`src/rtl/mem_port_arbiter.sv`:
```
// mem_port_arbiter: shares one single-port memory between the instruction
// fetch unit (read-only, i_*) and the load/store unit (read/write, d_*).
// Round-robin arbitration on contention. One memory transaction at a time
// over a mem_req/mem_ack handshake. The owner gets a one-cycle *_rvalid.
//
// Ports:
//   clock, reset                 clock and asynchronous active-high reset
//   i_req/i_addr                 fetch request (held until i_gnt)
//   i_gnt/i_rvalid/i_rdata/i_err fetch grant, response, data, timeout flag
//   d_req/d_we/d_addr/d_wdata/d_wstrb  data request fields
//   d_gnt/d_rvalid/d_rdata/d_err       data grant, response, data, timeout flag
//   mem_req/mem_we/mem_addr/mem_wdata/mem_wstrb  memory transaction outputs
//   mem_rdata/mem_ack            memory read data and completion
//
// Optional build macro MEM_ARB_TIMEOUT_EN: BUSY watchdog of TIMEOUT_CYCLES.
// When the watchdog fires, the owner gets a response with *_err=1 and *_rdata=0.
// When the macro is undefined, BUSY waits indefinitely and *_err are tied to 0.
module mem_port_arbiter #(
  parameter int ADDR_W         = 32,
  parameter int DATA_W         = 32,
  parameter int TIMEOUT_CYCLES = 64
) (
  input  logic                clock,
  input  logic                reset,
  input  logic                i_req,
  input  logic [ADDR_W-1:0]   i_addr,
  output logic                i_gnt,
  output logic                i_rvalid,
  output logic [DATA_W-1:0]   i_rdata,
  output logic                i_err,
  input  logic                d_req,
  input  logic                d_we,
  input  logic [ADDR_W-1:0]   d_addr,
  input  logic [DATA_W-1:0]   d_wdata,
  input  logic [DATA_W/8-1:0] d_wstrb,
  output logic                d_gnt,
  output logic                d_rvalid,
  output logic [DATA_W-1:0]   d_rdata,
  output logic                d_err,
  output logic                mem_req,
  output logic                mem_we,
  output logic [ADDR_W-1:0]   mem_addr,
  output logic [DATA_W-1:0]   mem_wdata,
  output logic [DATA_W/8-1:0] mem_wstrb,
  input  logic [DATA_W-1:0]   mem_rdata,
  input  logic                mem_ack
);

  typedef enum logic [1:0] {S_IDLE, S_BUSY, S_RESP} state_t;
  typedef enum logic {OWN_I, OWN_D} owner_t;

  state_t              r_state, w_next;
  owner_t              r_owner, r_last_owner, w_pick;
  logic                r_we, r_first;
  logic [ADDR_W-1:0]   r_addr;
  logic [DATA_W-1:0]   r_wdata, r_i_rdata, r_d_rdata, w_cap;
  logic [DATA_W/8-1:0] r_wstrb;
  logic                w_take, w_done, w_timeout;

  // Contention goes to whoever did not own the previous transaction.
  assign w_pick = (d_req && (!i_req || r_last_owner == OWN_I)) ? OWN_D : OWN_I;
  assign w_take = (r_state == S_IDLE || r_state == S_RESP) && (i_req || d_req);
  assign w_done = (r_state == S_BUSY) && (mem_ack || w_timeout);
  // A write returns 0. A timeout also returns 0, because mem_ack is low then.
  assign w_cap  = (mem_ack && !r_we) ? mem_rdata : '0;

`ifdef MEM_ARB_TIMEOUT_EN
  localparam int CNT_W = $clog2(TIMEOUT_CYCLES + 1);
  logic [CNT_W-1:0] r_cnt;
  logic             r_err;

  // An ack in the cycle the limit is reached wins over the timeout.
  assign w_timeout = (r_state == S_BUSY) && !mem_ack &&
                     (r_cnt == CNT_W'(TIMEOUT_CYCLES - 1));

  always_ff @(posedge clock or posedge reset) begin
    if (reset) begin
      r_cnt <= '0;
      r_err <= 1'b0;
    end else begin
      if (w_take)
        r_cnt <= '0;
      else if (r_state == S_BUSY && !mem_ack)
        r_cnt <= r_cnt + 1'b1;
      if (w_done)
        r_err <= w_timeout;
    end
  end
`else
  assign w_timeout = 1'b0;
`endif

  always_ff @(posedge clock or posedge reset) begin
    if (reset)
      r_state <= S_IDLE;
    else
      r_state <= w_next;
  end

  always_comb begin
    w_next = r_state;
    unique case (r_state)
      S_IDLE, S_RESP: w_next = (i_req || d_req) ? S_BUSY : S_IDLE;
      S_BUSY:         if (mem_ack || w_timeout) w_next = S_RESP;
      default:        w_next = S_IDLE;
    endcase
  end

  always_ff @(posedge clock or posedge reset) begin
    if (reset) begin
      r_owner      <= OWN_I;
      r_last_owner <= OWN_I;
      r_we         <= 1'b0;
      r_addr       <= '0;
      r_wdata      <= '0;
      r_wstrb      <= '0;
      r_first      <= 1'b0;
      r_i_rdata    <= '0;
      r_d_rdata    <= '0;
    end else begin
      r_first <= w_take;
      if (w_take) begin
        r_owner      <= w_pick;
        r_last_owner <= w_pick;
        if (w_pick == OWN_D) begin
          r_we    <= d_we;
          r_addr  <= d_addr;
          r_wdata <= d_wdata;
          r_wstrb <= d_we ? d_wstrb : '0;
        end else begin
          r_we    <= 1'b0;
          r_addr  <= i_addr;
          r_wdata <= '0;
          r_wstrb <= '0;
        end
      end
      if (w_done) begin
        if (r_owner == OWN_D)
          r_d_rdata <= w_cap;
        else
          r_i_rdata <= w_cap;
      end
    end
  end

  always_comb begin
    mem_req   = 1'b0;
    mem_we    = 1'b0;
    mem_addr  = '0;
    mem_wdata = '0;
    mem_wstrb = '0;
    i_gnt     = 1'b0;
    d_gnt     = 1'b0;
    i_rvalid  = 1'b0;
    d_rvalid  = 1'b0;
    i_err     = 1'b0;
    d_err     = 1'b0;
    unique case (r_state)
      S_BUSY: begin
        mem_req   = 1'b1;
        mem_we    = r_we;
        mem_addr  = r_addr;
        mem_wdata = r_wdata;
        mem_wstrb = r_wstrb;
        i_gnt     = r_first && (r_owner == OWN_I);
        d_gnt     = r_first && (r_owner == OWN_D);
      end
      S_RESP: begin
        i_rvalid = (r_owner == OWN_I);
        d_rvalid = (r_owner == OWN_D);
`ifdef MEM_ARB_TIMEOUT_EN
        i_err    = r_err && (r_owner == OWN_I);
        d_err    = r_err && (r_owner == OWN_D);
`endif
      end
      default: ;
    endcase
  end

  assign i_rdata = r_i_rdata;
  assign d_rdata = r_d_rdata;

endmodule
```
`config.mk`:
```
export PLATFORM = ihp-sg13g2
export DESIGN_NAME = mem_port_arbiter
export DESIGN_NICKNAME = d
export VERILOG_FILES = /design/src/rtl/mem_port_arbiter.sv
export SDC_FILE = /design/constraint.sdc
export NUM_CORES = 1
export LEC_CHECK = 0
export BUFFER_PORTS_ARGS = -buffer_cell sg13g2_buf_2
export CAP_MARGIN = 40
export CORE_MARGIN = 18
export CORE_UTILIZATION = 40
export DETAILED_ROUTE_END_ITERATION = 8
export MAX_ROUTING_LAYER = Metal4
export PLACE_DENSITY = 0.73
export SKIP_LAST_GASP = 1
export SYNTH_ARGS = -nofsm -noshare
export SYNTH_HDL_FRONTEND = slang
export SYNTH_SLANG_ARGS = --single-unit
```
`constraint.sdc`:
```
create_clock -name clock -period 3.9 [get_ports clock]
set_clock_uncertainty 0.1 [all_clocks]
set_input_delay 0.78 -clock clock [delete_from_list [all_inputs] [get_ports clock]]
set_output_delay 0.78 -clock clock [all_outputs]
set_load 0.1 [all_outputs]
```
==> results of run 1 <==
## area by class of cell
type	instances	share of cell area, %
Tie cell	2	0.0897
Timing Repair Buffer	372	19.8
Clock buffer	49	9.30
Sequential cell	137	41.5
Multi-Input combinational cell	390	26.6
Clock inverter	9	0.303
Inverter	71	2.43
## per-stage QoR
stage               utilization (%)  instances  hold WS [ns]
floorplan                         -        665         0.168
global placement               48.3        972         0.180
detailed placement             48.3        972         0.185
CTS                            53.4       1030         0.192
global route                   53.4       1030         0.214
finish                         53.4       1030         0.186
## placed cells by master, fill, tap and decap left out, drive strengths merged
cell type,instances
a221oi,32
o21ai,108
inv,80
nand3,6
nand2b,1
a22oi,32
and3,4
nor2,33
dfrbpq,137
mux2,64
nor2b,2
and2,105
nand2,2
buf,421
tielo,2
or2,1
## power breakdown
group | internal [W] | switching, W | total (W)
registers | 0.00280 | 0.000199 | 0.00299
logic | 0.000788 | 0.00274 | 0.00353
clock network | 0.00122 | 0.000511 | 0.00173
total | 0.00480 | 0.00345 | 0.00826
## worst reg2reg max path: cells and delay by family (launching register included)
kind,cells,stage delay (ns)
flops,1,0.18
buf+inv,6,1.08
simple gates,1,0.36
compound gates,1,0.13
## flip-flops by register name, summed over array words and instances (netlist names)
signal / count
d_rdata: 32
i_rdata: 32
r_addr: 32
r_first: 1
r_last_owner: 1
r_state: 2
r_wdata: 32
r_we: 1
r_wstrb: 4
## worst max path at each step
stage | start | depth (start not counted) | to | slack [ns]
after detailed placement | i_req | 7 | r_wdata[18] | 1.64
after global placement | i_req | 7 | r_wdata[18] | 1.71
after global routing | r_state[1] | 7 | mem_wdata[7] | 1.22
final | r_state[1] | 7 | mem_wdata[6] | 1.35
after floorplan | reset | 1 | d_rdata[0] | 0.47
after CTS | r_state[1] | 7 | mem_wdata[10] | 1.33
## cells in the mapped netlist
master and number:
dfrbpq_1 137, o21ai_1 108, and2_1 105, inv_1 69
mux2_1 64, buf_1 43, nor2_1 33, a221oi_1 32
a22oi_1 32, buf_16 6, buf_2 6, buf_4 6
nand3_1 6, buf_8 4, and3_1 2, and3_2 2
nand2_1 2, nor2b_1 2, inv_2 1, inv_4 1
nand2b_2 1, or2_1 1, tielo 1
## kinds of logic (layout without fill, tap and decap cells)
kind of cell / count (synthesis) / count (layout) / synth area share (%)
compound gates: 172 / 172 / 14.6
simple gates: 154 / 154 / 11.1
flops: 137 / 137 / 54.8
buf+inv: 136 / 501 / 9.92
mux: 64 / 64 / 9.49
other cells: 1 / 2 / 0.0593
## per-layer routing
| layer | part of all wire, % | vias up |
|---|---|---|
| Metal1 | - | 3086 |
| Metal2 | 51 | 2746 |
| Metal3 | 46 | 108 |
| Metal4 | 2.6 | 0 |
| Metal5 | 0 | - |
==> results.yml, run 1 <==
detailed_routing:
  wl_metal4_um: 784
  num_vias: 5940
  wirelength_metal2_um: 15300
  dr_wl_metal3_um: 13800
  dr.pass1.iters: 4
  wire_per_inst_um: 29.0
  drc: 0
  wirelength_um: 29900
  drt-initial-drc-count: 297
  antenna_left: 0
  via_per_inst: 5.77
power:
  ir_drop_mv: 11.1
  leakage_nw: 1010
  power_w: 0.00826
  powerDensity_mw_per_mm2: 510
sta:
  rsz0062_at_grt: "no"
  post-route-period-util_pct: 65.3
  tightestPinTransition_ns: 0.371
  finalHoldViolations: 0
  drv_slew: 0
  report.final.setup_viol: 0
  max_freq_mhz: 393
  fanout_violations: 1
  slew_headroom_pct: 85.2
  period_needed_ns: 2.55
  setup_ws_ns: 1.35
  tns_ns: 0
yosys:
  netlist.top_cell.by_area: "dfrbpq_1"
  ys_seq_elements: 137
  ys_seq_area_share_pct: 54.8
  synth.distinct_cells: 23
  synthesis.instances: 664
  yosys_warnings: 1
  avgSynthCellArea_um2: 18.4
  synthDominantCellAreaShare_pct: 54.8
  yosys-top-cells-area: "dfrbpq_1, mux2_1, o21ai_1, and2_1, a221oi_1"
  synthesis.area_mm2: 0.0122
finish:
  design_area_mm2: 0.0162
  area_delta_synth_final_pct: 32.2
  fillCellCount: 1665
  drive_above_1_share_pct: 31.9
  diodes: 0
  ff_latch_area_mm2: 0.00671
  final_nets: 1161
  multi_input_area_mm2: 0.00431
floorplan:
  fp.dieW_um: 211
  core_mm2: 0.0303
  dieHeight_um: 211
  nWellTaps: 0
  io_pins: 278
  initial_utilization_pct: 40.4
  die-area_mm2: 0.0445
  rows: 46
min_path:
  hold_end: "r_wstrb[3]"
  hold_depth: 2
  min-delay-start: "r_wstrb[3]"
  hold_path.class: "reg -> reg"
global_route:
  metal2_usage_pct: 21.5
  grt_pass1_wl_um: 45900
  busiest_layer: "Metal2"
  grtUsagemetal4_pct: 0.389
  grt_pass1_vias: 6507
  grt.overflow.total: 0
  antenna_found_initial: 0
  grt_start_max_net_pins: 17
  grt_util_all_layers_pct: 12.4
  metal3_usage_pct: 14.7
critical_path:
  critical_path.reg2reg.endpoint: "r_wdata[21]"
  slowest_delay_ns: 0.21
  cp_top_family: "buffers and inverters"
  cpMostUsedCell: "buf_1"
  cp_cell_sequence: "nand2b_2 > inv_4 > buf_1 > buf_1 > buf_1 > and2_1 > buf_2"
  crit_fanout: 8
  r2r_start: "r_state[0]"
  path_class: "reg -> out"
  rr_worst_depth: 8
  end_kind: "output port"
  critPathArrivalTime_ns: 1.67
  ff2ff_setup_slack_ns: 1.92
  required_ns: 3.02
  worst_setup_path_start_kind: "flip-flop"
  slowest_stage: "buf_2"
  path_buf_inv: 5
clock_network:
  ctsResizeCount: 0
  clkTransAtPathRegs_ns: 0.03
  post-cts-setup-buffers: 0
  cts_inserted_buffers: 49
  clock_latency_ns: 0.36
  cts-htree-levels: 5
  clk_path_buf_depth: 3
  cts_tree: "done"
  hold_buffers: 0
  cts_root_buffer: "buf_8"
  clock-sinks: 137
place:
  pre_cts_slack_ns: 1.64
  portBuffers: 275
  placed_cell_area_mm2: 0.0146
  hpwl_um: 24100
  globalplace.congestion: 0.727
run:
  cap_violations: 0
status:
  outcome: "finished, violations left"
  violations: "fanout limit"
(Power assumes the default switching activity.)
==> inputs of run 2 (changes only) <==
clock period = 2.4 ns   (was 3.9 ns; I/O delays follow)
==> results.yml, run 2 (same netlist as run 1, synthesis figures left out) <==
clock_network:
  cts_tree: "done"
  cts_root_buffer: "buf_8"
  cts_inserted_buffers: 49
  ctsResizeCount: 0
  clock_latency_ns: 0.36
  clkTransAtPathRegs_ns: 0.03
  cts-htree-levels: 5
  hold_buffers: 0
  clk_path_buf_depth: 3
  clock-sinks: 137
  post-cts-setup-buffers: 0
sta:
  finalHoldWorstSlack_ns: 0.189
  period_needed_ns: 2.03
  drv_slew: 0
  tns_ns: 0
  rsz0062_at_grt: "no"
  slew_headroom_pct: 83.4
  fanout_violations: 1
  report.final.setup_viol: 0
  post-route-period-util_pct: 84.7
  max_freq_mhz: 492
  tightestPinTransition_ns: 0.415
  finalHoldViolations: 0
global_route:
  grt_pass1_wl_um: 47100
  grt.overflow.total: 0
  antenna_found_initial: 0
  grt_util_all_layers_pct: 12.9
  grt_start_max_net_pins: 17
  grt_pass1_vias: 6458
min_path:
  hold_end: "r_wdata[17]"
  min-delay-start: "d_wdata[17]"
  hold_depth: 3
  hold_path.class: "in -> reg"
critical_path:
  rr_worst_depth: 9
  worst_setup_path_start_kind: "flip-flop"
  ff2ff_setup_slack_ns: 0.63
  critPathArrivalTime_ns: 1.45
  r2r_start: "r_state[0]"
  cp_cell_sequence: "nand2b_2 > buf_1 > buf_1 > buf_1 > nor2_1 > buf_2"
  crit_fanout: 8
  required_ns: 1.82
  slowest_delay_ns: 0.23
  path_class: "reg -> out"
  cpMostUsedCell: "buf_1"
  slowest_stage: "buf_2"
  end_kind: "output port"
  critical_path.reg2reg.endpoint: "r_addr[22]"
detailed_routing:
  dr_wl_metal3_um: 14400
  antenna_left: 0
  drc: 0
  num_vias: 5989
  via_per_inst: 5.78
  drt-initial-drc-count: 315
  wirelength_um: 30900
  wl_metal4_um: 660
  dr.pass1.iters: 5
  wirelength_metal2_um: 15800
  wire_per_inst_um: 29.8
place:
  globalplace.congestion: 0.731
  portBuffers: 275
  hpwl_um: 24500
  placed_cell_area_mm2: 0.0149
floorplan:
  io_pins: 278
  initial_utilization_pct: 40.4
  die-area_mm2: 0.0445
  fp.dieW_um: 211
  rows: 46
  dieHeight_um: 211
  core_mm2: 0.0303
  nWellTaps: 0
status:
  violations: "fanout limit"
  outcome: "finished, violations left"
finish:
  drive_above_1_share_pct: 32.0
  ff_latch_area_mm2: 0.00671
  design_area_mm2: 0.0165
  diodes: 0
  final_common_cell: "buf_2"
  multi_input_area_mm2: 0.00431
  final_cell_mix: "buf_2, dfrbpq_1, o21ai_1"
  area_delta_synth_final_pct: 34.7
  final_nets: 1168
  fillCellCount: 1640
power:
  ir_drop_mv: 16.0
  leakage_nw: 1000
  powerDensity_mw_per_mm2: 823
run:
  cap_violations: 0
[run 2: per-stage QoR]
stage	cells	utilization [%]	setup slack, ns	power (W)
2_1_floorplan	665	-	0.416	0.00955
5_1_grt	1037	54.4	0.224	0.0141
3_5_place_dp	979	49.3	0.644	0.0108
3_3_place_gp	979	49.3	0.665	0.0107
4_1_cts	1037	54.4	0.331	0.0136
6_report	1037	54.4	0.367	0.0136
[run 2: per-layer routing]
layer | vias to the layer above | track usage [%] | part of all wire, %
Metal5 | - | - | 0
Metal1 | 3103 | - | -
Metal2 | 2775 | 22.7 | 51
Metal4 | 0 | 0.180 | 2.1
Metal3 | 111 | 15.1 | 47
[run 2: where the power goes]
group / switching (W) / internal, W
Clock: 0.000827 / 0.00198
Combinational: 0.00449 / 0.00140
Sequential: 0.000329 / 0.00454
Total: 0.00565 / 0.00793
[run 2: cell type report]
type / instances / share of cell area, %
inverter: 71 / 2.40
timing repair buffer: 379 / 21.3
clock buffer: 49 / 9.12
clock inverter: 9 / 0.297
multi-input combinational: 390 / 26.1
tie: 2 / 0.0880
sequential: 137 / 40.7
[run 2: worst max path at each step]
stage,start,endpoint,slack (ns),cells past startpoint
finish,r_state[1],mem_addr[23],0.37,6
global route,r_state[1],mem_addr[25],0.22,6
CTS,r_state[1],mem_addr[28],0.33,6
detailed placement,mem_ack,i_rdata[13],0.64,6
global placement,mem_ack,d_rdata[13],0.66,6
floorplan,reset,d_rdata[0],0.42,1
[run 2: worst max-delay path, delay by kind of cell, from the launching register on]
kind	cells	cell delay, ns
buffers and inverters	4	0.69
and+or+nand+nor	2	0.24
DFF	1	0.17
==> inputs of run 3 (changes only) <==
clock period = 2.1 ns   (was 2.4 ns; I/O delays follow)
==> results.yml, run 3 (same netlist as run 1, synthesis figures left out) <==
finish:
  fillCellCount: 1527
  design_area_mm2: 0.0176
  drive_above_1_share_pct: 32.1
  multi_input_area_mm2: 0.00431
  area_delta_synth_final_pct: 44.1
  final_nets: 1176
  final_common_cell: "buf_2"
  ff_latch_area_mm2: 0.00671
  final_cell_mix: "buf_2, dfrbpq_1, o21ai_1"
  diodes: 0
sta:
  period_needed_ns: 1.93
  slew_headroom_pct: 82.7
  tns_ns: 0
  report.final.setup_viol: 0
  finalHoldViolations: 0
  fanout_violations: 1
  rsz0062_at_grt: "no"
  tightestPinTransition_ns: 0.435
  post-route-period-util_pct: 92.0
  max_freq_mhz: 517
  drv_slew: 0
critical_path:
  rr_worst_depth: 7
  crit_fanout: 8
  critical_path.reg2reg.endpoint: "i_rdata[26]"
  required_ns: 1.58
  ff2ff_setup_slack_ns: 0.46
  worst_setup_path_start_kind: "flip-flop"
  critPathArrivalTime_ns: 1.41
  path_class: "reg -> out"
  r2r_start: "r_state[1]"
  end_kind: "output port"
clock_network:
  clkTransAtPathRegs_ns: 0.03
  cts-htree-levels: 5
  cts_root_buffer: "buf_8"
  clock-sinks: 137
  cts_inserted_buffers: 49
  clk_path_buf_depth: 3
  clock_latency_ns: 0.36
  cts_tree: "done"
  hold_buffers: 0
floorplan:
  core_mm2: 0.0303
  dieHeight_um: 211
  die-area_mm2: 0.0445
  fp.dieW_um: 211
  io_pins: 278
  initial_utilization_pct: 40.4
  nWellTaps: 0
  rows: 46
run:
  cap_violations: 0
power:
  ir_drop_mv: 10.0
  powerDensity_mw_per_mm2: 915
  leakage_nw: 974
min_path:
  hold_path.class: "in -> reg"
  hold_end: "r_wdata[0]"
  hold_depth: 3
  min-delay-start: "d_wdata[0]"
place:
  hpwl_um: 25300
  portBuffers: 275
  placed_cell_area_mm2: 0.0161
  globalplace.congestion: 0.737
detailed_routing:
  wire_per_inst_um: 30.1
  wirelength_um: 31500
  dr.pass1.iters: 4
  drc: 0
  via_per_inst: 5.79
  num_vias: 6052
  drt-initial-drc-count: 279
  antenna_left: 0
global_route:
  grt_start_max_net_pins: 17
  grt.overflow.total: 0
  grt_pass1_vias: 6323
  grt_pass1_wl_um: 47000
  grt_util_all_layers_pct: 12.9
  antenna_found_initial: 0
status:
  violations: "fanout limit"
  outcome: "finished, violations left"
==> run 3: cell types whose count changed in the layout (fill, tap and decap cells not counted), sizes merged <==
cell,before,now
buf,428,436
==> run 3: worst max path at each step <==
stage / startpoint / end / slack [ns] / cells after the start
floorplan: reset / d_rdata[0] / 0.18 / 1
global placement: mem_ack / d_rdata[25] / 0.46 / 5
detailed placement: mem_ack / d_rdata[25] / 0.41 / 5
CTS: r_state[1] / mem_wdata[8] / 0.06 / 7
global route: r_state[1] / mem_wdata[8] / 0.06 / 7
finish: r_state[1] / mem_wdata[8] / 0.17 / 7
==> run 3: where the power goes <==
part | internal (W) | switching [W]
clock | 0.00227 | 0.000947
combinational | 0.00212 | 0.00523
sequential | 0.00519 | 0.000388
==> run 3: repair_timing <==
item,4_1_cts,5_1_grt
setup buffers,0,0
setup endpoints to repair,0,7
hold endpoints to repair,0,0
gates resized for setup,0,1
==> run 3: metal layers <==
layer / part of all wire, % / vias up / wire [µm] / GRT usage (%)
Metal1: - / 3106 / - / -
Metal2: 52 / 2835 / 16400 / 22.8
Metal3: 46 / 111 / 14500 / 15.2
Metal4: 1.9 / 0 / 584 / 0.120
Metal5: 0 / - / 0 / -
==> run 3: layout make-up <==
class | count | area share, %
tie | 2 | 0.0823
multi-input combinational | 390 | 24.4
clock inverter | 9 | 0.278
timing repair buffer | 387 | 26.4
inverter | 71 | 2.24
clock buffer | 49 | 8.53
sequential | 137 | 38.0
==> run 3: through the flow <==
step | std cells | power (W) | util [%] | setup slack (ns) | hold slack (ns)
detailed placement | 987 | 0.0129 | 53.1 | 0.414 | 0.187
global placement | 986 | 0.0129 | 53.1 | 0.459 | 0.182
floorplan | 665 | 0.0109 | - | 0.176 | 0.168
CTS | 1045 | 0.0162 | 58.2 | 0.0631 | 0.103
finish | 1045 | 0.0161 | 58.2 | 0.167 | 0.128
global route | 1045 | 0.0167 | 58.2 | 0.0558 | 0.102
==> run 3: critical path: stages, from the launching register on <==
cell and delay (ns):
dfrbpq_1 0.17, nand2b_2 0.16, inv_4 0.06, buf_2 0.13, buf_1 0.11, buf_1 0.14, and2_1 0.17, buf_16 0.11
